### src/rtl/step_sequencer.sv
// Beat-clock and arrow-pattern generator: plays a seeded pseudo-random song of
// SONG_BEATS beats after LEAD_BEATS blank beats, at one of three tempos.
module step_sequencer #(
  parameter int          BEAT_DIV   = 20000000,
  parameter int          SONG_BEATS = 64,
  parameter int          LEAD_BEATS = 4,
  parameter logic [15:0] SEED       = 16'hACE1
) (
  input  logic                              clk,
  input  logic                              reset,
  input  logic                              start,
  input  logic                              abort,
  input  logic [1:0]                        tempo,
  output logic                              bpmClk,
  output logic [3:0]                        step,
  output logic [$clog2(SONG_BEATS+1)-1:0]   beatCount,
  output logic                              playing,
  output logic                              done
);

  localparam int PH_W = $clog2(BEAT_DIV + 1);
  localparam int BC_W = $clog2(SONG_BEATS + 1);
  localparam int LC_W = (LEAD_BEATS > 0) ? $clog2(LEAD_BEATS + 1) : 1;

  localparam logic [PH_W-1:0] P_FULL    = PH_W'(BEAT_DIV);
  localparam logic [PH_W-1:0] P_HALF    = PH_W'(BEAT_DIV / 2);
  localparam logic [PH_W-1:0] P_QTR     = PH_W'(BEAT_DIV / 4);
  localparam logic [BC_W-1:0] SONG_END  = BC_W'(SONG_BEATS);
  localparam logic [LC_W-1:0] LEAD_LAST = (LEAD_BEATS > 0) ? LC_W'(LEAD_BEATS - 1) : '0;

  typedef enum logic [1:0] {IDLE, LEAD, PLAY, DONE} state_t;

  function automatic logic [15:0] lfsr_next(input logic [15:0] l);
    return {l[14:0], l[15] ^ l[13] ^ l[12] ^ l[10]};
  endfunction

  function automatic logic [3:0] onehot(input logic [1:0] lane);
    return 4'b0001 << lane;
  endfunction

  // Rest, jump (opposite lane pair) or single arrow, chosen from the fresh LFSR word.
  function automatic logic [3:0] pattern(input logic [15:0] n);
    if (n[15:12] == 4'd0)
      return 4'b0000;
    else if (n[11:10] == 2'b11)
      return onehot(n[1:0]) | onehot(n[1:0] + 2'd2);
    else
      return onehot(n[1:0]);
  endfunction

  function automatic logic [PH_W-1:0] period_sel(input logic [1:0] t);
    case (t)
      2'd0:    return P_FULL;
      2'd1:    return P_HALF;
      default: return P_QTR;
    endcase
  endfunction

  state_t            state;
  logic [PH_W-1:0]   phase;
  logic [PH_W-1:0]   period;
  logic [LC_W-1:0]   lead_cnt;
  logic [15:0]       lfsr;

  logic [PH_W-1:0]   period_new;
  logic [PH_W-1:0]   phase_inc;
  logic              beat_end;
  logic              mid_high;
  logic [15:0]       lfsr_adv;
  logic [15:0]       seed_adv;

  assign period_new = period_sel(tempo);
  assign phase_inc  = phase + PH_W'(1);
  assign beat_end   = (phase == period - PH_W'(1));
  assign mid_high   = (phase_inc < (period >> 1));
  assign lfsr_adv   = lfsr_next(lfsr);
  assign seed_adv   = lfsr_next(SEED);

  always_ff @(posedge clk or negedge reset) begin
    if (!reset) begin
      state     <= IDLE;
      phase     <= '0;
      period    <= P_FULL;
      lead_cnt  <= '0;
      lfsr      <= SEED;
      bpmClk    <= 1'b0;
      step      <= 4'b0000;
      beatCount <= '0;
      playing   <= 1'b0;
      done      <= 1'b0;
    end else if (abort) begin
      state     <= IDLE;
      phase     <= '0;
      lead_cnt  <= '0;
      bpmClk    <= 1'b0;
      step      <= 4'b0000;
      beatCount <= '0;
      playing   <= 1'b0;
      done      <= 1'b0;
    end else begin
      case (state)
        IDLE, DONE: begin
          if (start) begin
            period   <= period_new;
            phase    <= '0;
            lead_cnt <= '0;
            bpmClk   <= 1'b1;
            playing  <= 1'b1;
            done     <= 1'b0;
            if (LEAD_BEATS == 0) begin
              state     <= PLAY;
              lfsr      <= seed_adv;
              step      <= pattern(seed_adv);
              beatCount <= BC_W'(1);
            end else begin
              state     <= LEAD;
              lfsr      <= SEED;
              step      <= 4'b0000;
              beatCount <= '0;
            end
          end
        end
        LEAD, PLAY: begin
          if (beat_end) begin
            if (state == PLAY && beatCount == SONG_END) begin
              state   <= DONE;
              phase   <= '0;
              bpmClk  <= 1'b0;
              step    <= 4'b0000;
              playing <= 1'b0;
              done    <= 1'b1;
            end else begin
              // New beat: tempo is latched here so the period holds for the whole beat.
              phase  <= '0;
              period <= period_new;
              bpmClk <= 1'b1;
              if (state == LEAD && lead_cnt != LEAD_LAST) begin
                lead_cnt <= lead_cnt + LC_W'(1);
                step     <= 4'b0000;
              end else begin
                state     <= PLAY;
                lfsr      <= lfsr_adv;
                step      <= pattern(lfsr_adv);
                beatCount <= beatCount + BC_W'(1);
              end
            end
          end else begin
            phase  <= phase_inc;
            bpmClk <= mid_high;
          end
        end
        default: state <= IDLE;
      endcase
    end
  end

endmodule

### config.mk
export PLATFORM = ihp-sg13g2
export DESIGN_NAME = step_sequencer
export DESIGN_NICKNAME = d
export VERILOG_FILES = /design/src/rtl/step_sequencer.sv
export SDC_FILE = /design/constraint.sdc
export NUM_CORES = 1
export LEC_CHECK = 0
export BUFFER_PORTS_ARGS = -buffer_cell sg13g2_buf_1
export CORE_ASPECT_RATIO = 1.2
export CORE_MARGIN = 20
export CORE_UTILIZATION = 60
export CTS_BUF_LIST = sg13g2_buf_16
export CTS_CLUSTER_DIAMETER = 200
export DETAILED_ROUTE_END_ITERATION = 16
export GPL_TIMING_DRIVEN = 0
export PLACE_DENSITY_LB_ADDON = 0.3
export SLEW_MARGIN = 20
export SYNTH_ARGS = -nofsm -noshare
export SYNTH_HDL_FRONTEND = slang
export SYNTH_SLANG_ARGS = --single-unit
### constraint.sdc
create_clock -name clk -period 2.38 [get_ports clk]
set_input_delay 0.476 -clock clk [delete_from_list [all_inputs] [get_ports clk]]
set_output_delay 0.476 -clock clk [all_outputs]
set_load 0.1 [all_outputs]
==> results.txt, run 1 <==
Slew Viols, Final = 0
DIE AREA = 26000 um^2
Vias = 5062
CP required = 2470 ps
Clock Latency Late Sink = 230 ps
CTS tree = built
Fin util = 71.7%
Tcrit/Tclk final = 96.1%
Worst Tran Pin Value = 451 ps
Fmax = 437 MHz
Syn avg cell area = 14.2 um^2
Total CTS buffers = 17
Placed wire-length estimate = 14300 um
Remaining Overflow, GRT = 0
Cells along the critical path = buf_8, buf_2, nand3b_1, buf_4, o21ai_1, nand3_1, o21ai_1, nand4_1, o21ai_1, buf_4, buf_4, buf_4, buf_2, o21ai_1, a21o_1
WP data arrival = 2370 ps
Vias in the first global route = 4646
Metal3 WL = 7350 um
Setup ws final = 92.2 ps
Status = finished, violations left
Register area = 3230 um^2
Residual DRC count = 0
Tapcells = 0
Die Y = 173 um
Fill count = 641
Cell count after synthesis = 618
DR WL/cell = 26.5 um
Leakage dissipation = 316 nW
Routed Metal2 length = 9630 um
WL Metal4 = 1900 um
Failing checks = fanout limit
H-tree lvl count = 4
Kind of critical path = reg2reg
Min Tclk post-route = 2290 ps
Starting DRC count in detailed routing = 481
Antenna Cells = 0
Synth top area share = 36.8%
Vias per cell = 7.10
CORE AREA = 14100 um^2
Global-route wire length before repair = 29900 um
Initial antenna violation count = 0
Dpl ws = -306 ps
Critical-path top delay cell = o21ai_1
CTS sink cnt = 66
Top Ports = 20
Hold Vio Cnt, Final = 0
Clock root buffer = buf_16
Yosys warns = 1
Most frequent cell after synthesis = o21ai_1
Clk slew on worst S/H paths = 20 ps
Critical path launch point type = flop
Clock Path Buffers = 2
Initial Util = 62.2%
Post-synthesis register bit count = 66
DRT Wirelength = 18900 um
Rel. slew slack = 82.0%
Worst min path class = reg2reg
Pin count of the biggest net entering global routing = 17
Seq/Total Area, Yosys = 36.8%
Setup TNS Final = 0 ps
Synthesized cell area = 8790 um^2
Syn Nets = 624
Area Overhead vs Synth = 15.3%
Area of the multi-input gates = 4740 um^2
# port buffers = 18
Top post-synthesis cells by count = o21ai_1 (96), dfrbpq_1 (66), buf_1 (39)
Routability cong. = 0.487
Critical path endpoint category = flop
Detail Route Antenna Nets = 0
Placed cell area = 9210 um^2
Largest stage delay, worst path = 190 ps
Gr usage total = 10.1%
Share of cells above drive strength 1 = 9.54%
Die Span X = 150 um
Top_reg_cell synth = dfrbpq_1
Cell area after layout = 10100 um^2
Peak supply drop = 7.39 mV
Fin nets = 707
Top cell type by total area after synthesis = dfrbpq_1
DRT Pass-1 Iters = 5
Rows = 34
Top cells by area, synth = dfrbpq_1 (37%), o21ai_1 (9.9%), xnor2_1 (4.5%)
Post-cts hold buffer count = 0
Max-fanout violation count = 1
Crit path max fanout = 8
# setup viols final = 0
Pwr/cell area = 456 nW/um^2
Layout Skew = 25.4 ps
Max-cap violations = 0
Distinct cell type count after synthesis = 33
[cell type report]
type	count	area share (%)
Multi-Input combinational cell	446	46.8
Sequential cell	66	31.9
Clock buffer	17	7.61
Buffer	68	6.10
Timing Repair Buffer	64	4.83
Inverter	38	2.04
Clock inverter	14	0.752
[layout by cell type, fill, tap and decap left out, types with 7 or more instances in the layout]
master | synthesis | layout
o21ai_1 | 96 | 96
xor2_1 | 7 | 7
buf_1 | 39 | 95
inv_1 | 38 | 52
and2_1 | 11 | 11
a21o_1 | 26 | 26
nor2_1 | 28 | 28
dfrbpq_1 | 66 | 66
and3_1 | 9 | 9
nand3_1 | 23 | 23
nor2b_1 | 8 | 8
nand2b_1 | 17 | 16
buf_2 | 19 | 25
buf_4 | 8 | 10
nand4_1 | 22 | 22
xnor2_1 | 27 | 27
nand2_1 | 37 | 36
mux2_1 | 14 | 14
nand3b_1 | 7 | 7
and4_1 | 8 | 8
a22oi_1 | 15 | 15
buf_16 | 0 | 17
nor3_1 | 27 | 27
nor4_1 | 7 | 7
a221oi_1 | 12 | 12
or3_1 | 7 | 7
a21oi_1 | 20 | 20
[flip-flops by register name, indices dropped and copies added (netlist names)]
signal	count
lead_cnt	3
bpmClk	1
lfsr	16
phase	25
playing	1
beatCount	7
period	6
done	1
step	4
state	2
[logic make-up after synthesis]
kind of cell,after synthesis,synth area share [%]
xor gates and xnor gates,34,5.62
and+or+nand+nor,228,25.6
muxes,14,2.89
buffers and inverters,106,9.39
DFF,66,36.8
AOI/OAI and AO/OA,170,19.7
[path summary, 6_finish.rpt]
kind	startpoint	endpoint	slack [ps]	cells past startpoint
setup / recovery	period[19]	phase[10]	90	15
hold / removal	lead_cnt[2]	lead_cnt[2]	280	2
setup reg to reg	period[19]	phase[10]	90	15
hold reg to reg	lead_cnt[2]	lead_cnt[2]	280	2
max in group asynchronous	reset	beatCount[4]	1090	4
min in group asynchronous	reset	lfsr[3]	710	2
[critical path, delay by kind of cell, from the launching register on]
kind / cells / cell delay [ps]
flops: 1 / 180
simple gates: 3 / 430
compound gates: 5 / 690
buf+inv: 7 / 880
[through the flow]
stage | total power [W] | hold slack, ps | std cells
floorplan | 0.00275 | 249 | 618
global placement | 0.00299 | 266 | 636
detailed placement | 0.00310 | 277 | 676
CTS | 0.00459 | 285 | 708
global route | 0.00480 | 298 | 713
finish | 0.00462 | 285 | 713
[routing by layer]
layer / share of wire [%] / global-route usage (%) / up-vias
Metal1: - / - / 2409
Metal2: 51 / 27.6 / 2320
Metal3: 39 / 13.8 / 328
Metal4: 10 / 0.845 / 5
Metal5: 0.14 / 0 / -
[power by group]
part | total [W] | internal, W | switching, W
logic | 0.00132 | 0.000484 | 0.000838
clock network | 0.00147 | 0.00105 | 0.000426
registers | 0.00183 | 0.00176 | 0.0000705
total | 0.00462 | 0.00328 | 0.00133
[repair_timing]
| item | 4_1_cts | 5_1_grt |
|---|---|---|
| resized for setup | 5 | 7 |
| setup buffers | 1 | 5 |
| endpoints found under the hold margin | 0 | 0 |
| setup endpoints to repair | 20 | 20 |
| pin swaps | 1 | 5 |
Power figures use the tool's default switching activity.
==> run 2: changes to the inputs <==
--- a/config.mk
+++ b/config.mk
@@ -9,7 +9,6 @@
 export CORE_ASPECT_RATIO = 1.2
 export CORE_MARGIN = 20
 export CORE_UTILIZATION = 60
-export CTS_BUF_LIST = sg13g2_buf_16
 export CTS_CLUSTER_DIAMETER = 200
 export DETAILED_ROUTE_END_ITERATION = 16
 export GPL_TIMING_DRIVEN = 0
==> results.txt, run 2 (synthesis results as in run 1) <==
Fin nets = 706
Clock Latency Late Sink = 340 ps
Largest registers = phase: 25 flops, lfsr: 16 flops, beatCount: 7 flops
Vias in the first global route = 4615
Metal3 WL = 7320 um
Placed wire-length estimate = 14300 um
Commonest non-fill, non-tap cell in the layout = o21ai_1
Die Span X = 150 um
Detail Route Antenna Nets = 0
Top Ports = 20
Routability cong. = 0.487
Gr usage total = 9.89%
WL Metal4 = 1930 um
R2R depth = 15
DRT Wirelength = 18500 um
Area Overhead vs Synth = 10.9%
Final Power = 0.00400 W
Clock Path Buffers = 2
# port buffers = 18
Starting DRC count in detailed routing = 441
DRT Pass-1 Iters = 4
Global-route wire length before repair = 29200 um
Max-cap violations = 0
Slew Viols, Final = 0
# setup viols final = 0
Hold Vio Cnt, Final = 0
Crit path max fanout = 8
WP data arrival = 2520 ps
CP required = 2600 ps
Largest Register = phase
Most frequent cells in the layout = o21ai_1 (96), buf_1 (94), dfrbpq_1 (66), inv_1 (52), nand2_1 (36)
Rel. slew slack = 82.3%
Fmax = 435 MHz
Top layer in use = Metal5
Post-cts hold buffer count = 0
Critical path endpoint category = flop
Max reg flops = 25
Layout Skew = 11.5 ps
Pin count of the biggest net entering global routing = 17
Total CTS buffers = 17
Tapcells = 0
CORE AREA = 14100 um^2
Pwr/cell area = 411 nW/um^2
Vias = 4997
CTS tree = built
Residual DRC count = 0
Critical path launch point type = flop
Cell area after layout = 9740 um^2
Failing checks = fanout limit
Min Tclk post-route = 2300 ps
Clk slew on worst S/H paths = 30 ps
Setup TNS Final = 0 ps
Status = finished, violations left
Worst Tran Pin Value = 444 ps
Hold depth = 2
Clock root buffer = buf_4
H-tree lvl count = 4
DIE AREA = 26000 um^2
CTS sink cnt = 66
Rows = 34
Share of cells above drive strength 1 = 9.41%
Vias per cell = 7.02
Leakage dissipation = 325 nW
Worst min path class = reg2reg
Remaining Overflow, GRT = 0
Antenna Cells = 0
Initial antenna violation count = 0
Tcrit/Tclk final = 96.6%
Initial Util = 62.2%
Placed cell area = 9210 um^2
Routed Metal2 length = 9200 um
Die Y = 173 um
Peak supply drop = 9.05 mV
Kind of critical path = reg2reg
Max-fanout violation count = 1
DR WL/cell = 26.0 um
-- run 2: cell count changes in the layout (fill, tap and decap cells not counted) --
cell      change
buf_8        +16
nand2b_1      +1
buf_16       -17
buf_1         -1
nand2b_2      -1
buf_4         +1
-- run 2: cell type report --
cell class	count	area, um^2
flip-flops and latches	66	3230
clock buffers	17	392
inverters	38	207
repair buffers	63	483
clock inverters	14	76.2
multi-input cells	446	4730
plain buffers	68	619
fillers	689	4380
-- run 2: path summary, 6_finish.rpt --
check / from / endpoint / slack [ps]
max: period[19] / phase[9] / 80
max in group asynchronous: reset / beatCount[4] / 1200
min in group asynchronous: reset / lfsr[9] / 580
min: lead_cnt[2] / lead_cnt[2] / 290
max reg2reg: period[19] / phase[9] / 80
min reg2reg: lead_cnt[2] / lead_cnt[2] / 290
-- run 2: repair_timing --
action                                  in CTS  in global routing
setup buffers                                1                  4
resized for setup                            5                  6
pin swaps                                    1                  4
endpoints found under the setup margin      21                 21
-- run 2: metal layers --
metal	GRT usage, %	up-vias
Metal1	-	2403
Metal2	26.5	2263
Metal3	13.9	323
Metal4	0.773	8
Metal5	0	-
-- run 2: power by group --
part | total [W] | internal (W) | switching, W
clock network | 0.000870 | 0.000524 | 0.000346
registers | 0.00182 | 0.00175 | 0.0000682
logic | 0.00132 | 0.000484 | 0.000831
total | 0.00400 | 0.00276 | 0.00124
-- run 2: worst max-delay path: stages (launching register included) --
cell and delay, ps:
dfrbpq_1 180, buf_8 80, buf_2 120, nand3b_1 120, buf_4 110, o21ai_1 200, nand3_1 120, o21ai_1 90
nand4_1 180, o21ai_1 190, buf_4 150, buf_4 130, buf_4 120, buf_2 150, o21ai_1 100, a21o_1 130
-- run 2: stage by stage --
| step | cells | hold slack [ps] | utilization, % | setup slack [ps] |
|---|---|---|---|---|
| final | 712 | 285 | 69.0 | 81.6 |
| after global placement | 636 | 266 | 63.1 | 64.3 |
| after detailed placement | 676 | 277 | 65.2 | -306 |
| after CTS | 708 | 286 | 68.6 | 10.4 |
| after global routing | 712 | 298 | 69.0 | -44.6 |
| after floorplan | 618 | 249 | - | 679 |
==> run 3: changes to the inputs <==
--- a/config.mk
+++ b/config.mk
@@ -5,12 +5,12 @@
 export SDC_FILE = /design/constraint.sdc
 export NUM_CORES = 1
 export LEC_CHECK = 0
-export BUFFER_PORTS_ARGS = -buffer_cell sg13g2_buf_1
 export CORE_ASPECT_RATIO = 1.2
 export CORE_MARGIN = 20
 export CORE_UTILIZATION = 60
 export CTS_CLUSTER_DIAMETER = 200
 export DETAILED_ROUTE_END_ITERATION = 16
+export DONT_BUFFER_PORTS = 1
 export GPL_TIMING_DRIVEN = 0
 export PLACE_DENSITY_LB_ADDON = 0.3
 export SLEW_MARGIN = 20
==> results.txt, run 3 (synthesis results as in run 1) <==
Die Y = 173 um
Largest registers = phase: 25 flops, lfsr: 16 flops, beatCount: 7 flops
Vias in the first global route = 4559
Final Power = 0.00400 W
Min Tclk post-route = 2250 ps
Rows = 34
Initial Util = 62.2%
Top layer in use = Metal5
Setup ws final = 130 ps
Layout Skew = 8.37 ps
Detail Route Antenna Nets = 0
Clock Path Buffers = 2
Initial antenna violation count = 0
Peak supply drop = 4.82 mV
Residual DRC count = 0
DIE AREA = 26000 um^2
Status = finished, violations left
Vias per cell = 7.03
# port buffers = 0
Largest Register = phase
Pwr/cell area = 418 nW/um^2
Routed Metal2 length = 9180 um
Max-cap violations = 0
Die Span X = 150 um
Sequential Power Share = 47.3%
Fmax = 444 MHz
DRT Wirelength = 18100 um
Post-cts hold buffer count = 0
Switching share of power = 31.1%
Leakage dissipation = 339 nW
P_int = 0.00275 W
Fill count = 685
Most frequent cells in the layout = o21ai_1 (96), buf_1 (68), dfrbpq_1 (66), inv_1 (52), nand2_1 (36)
Commonest non-fill, non-tap cell in the layout = o21ai_1
Tcrit/Tclk final = 94.5%
H-tree lvl count = 4
Clk slew on worst S/H paths = 40 ps
DRT Pass-1 Iters = 5
Starting DRC count in detailed routing = 423
CP required = 2600 ps
Worst min path class = in2async
Comb power frac = 30.8%
Failing checks = fanout limit
Placed wire-length estimate = 13500 um
Worst Tran Pin Value = 502 ps
Kind of critical path = reg2reg
Tapcells = 0
Critical path endpoint category = flop
Slew Viols, Final = 0
DR WL/cell = 26.4 um
Crit path max fanout = 8
Rel. slew slack = 80.0%
Global-route wire length before repair = 28800 um
CTS sink cnt = 66
CTS tree = built
Clock Latency Late Sink = 340 ps
Fin util = 67.7%
Fin nets = 680
Top Ports = 20
# setup viols final = 0
Share of cells above drive strength 1 = 9.91%
Gr usage total = 9.70%
Clock root buffer = buf_4
Total CTS buffers = 17
Dpl ws = -347 ps
Max reg flops = 25
Pin count of the biggest net entering global routing = 67
Remaining Overflow, GRT = 0
Max-fanout violation count = 1
Critical path launch point type = flop
Antenna Cells = 0
Metal3 WL = 7210 um
Area Overhead vs Synth = 8.84%
Vias = 4826
Hold Vio Cnt, Final = 0
CORE AREA = 14100 um^2
Routability cong. = 0.485
WP data arrival = 2470 ps
WL Metal4 = 1710 um
Sw Pwr = 0.00124 W
Clk network pwr share = 21.8%
run 3: cell types whose count changed in the layout (fill, tap and decap cells not counted):
cell / previous run / this run
buf_1: 94 / 68
nor4_2: 6 / 7
nor4_1: 7 / 6
run 3: metal layers:
metal	up-vias	track usage [%]
Metal1	2352	-
Metal4	6	1.08
Metal3	252	13.7
Metal2	2216	25.6
Metal5	-	0
run 3: metrics by stage:
step	std cells	hold WS, ps	TNS (ps)	cell area [um^2]
after CTS	680	257	0	9490
after global placement	618	268	0	8790
after floorplan	618	249	0	8790
after global routing	686	234	-18.7	9570
final	686	241	0	9570
after detailed placement	648	269	-4850	9010
run 3: worst paths after layout:
check                            start            to  slack [ps]  cells past startpoint
min                              reset     phase[18]         240                      0
max reg2reg                 period[22]     phase[10]         130                     14
max                         period[22]     phase[10]         130                     14
max in group asynchronous        reset  beatCount[1]        2090                      0
min in group clk              tempo[1]    period[20]         270                      1
min reg2reg                lead_cnt[2]   lead_cnt[2]         280                      2
run 3: timing repair:
action,4_1_cts,5_1_grt
gates cloned,0,0
endpoints found under the setup margin,20,15
resized for setup,6,5
endpoints found under the hold margin,0,0
pin swaps,1,6
setup buffers,1,6
run 3: final cells by class:
cell class,instances,area (um^2),share of cell area (%)
Clock inverter,14,76.2,0.797
Multi-Input combinational cell,446,4740,49.6
Buffer,68,619,6.47
Inverter,38,207,2.16
Timing Repair Buffer,37,294,3.07
Clock buffer,17,392,4.10
Sequential cell,66,3230,33.8
run 3: power groups by stage:
| stage | sequential, W | combinational (W) | clock [W] |
|---|---|---|---|
| floorplan | 0.00188 | 0.000863 | 0 |
| global placement | 0.00190 | 0.00107 | 0 |
| detailed placement | 0.00191 | 0.00117 | 0 |
| CTS | 0.00189 | 0.00118 | 0.000892 |
| global route | 0.00190 | 0.00133 | 0.000945 |
| finish | 0.00189 | 0.00123 | 0.000872 |
run 3: worst max-delay path, cell delays in order, from the launching register on:
cell	delay, ps
dfrbpq_1	190
buf_8	80
buf_2	120
buf_1	150
buf_4	160
a22oi_1	130
nor4_2	180
nand4_1	180
o21ai_1	160
buf_4	140
buf_2	150
buf_4	150
buf_4	130
o21ai_1	90
a21o_1	130
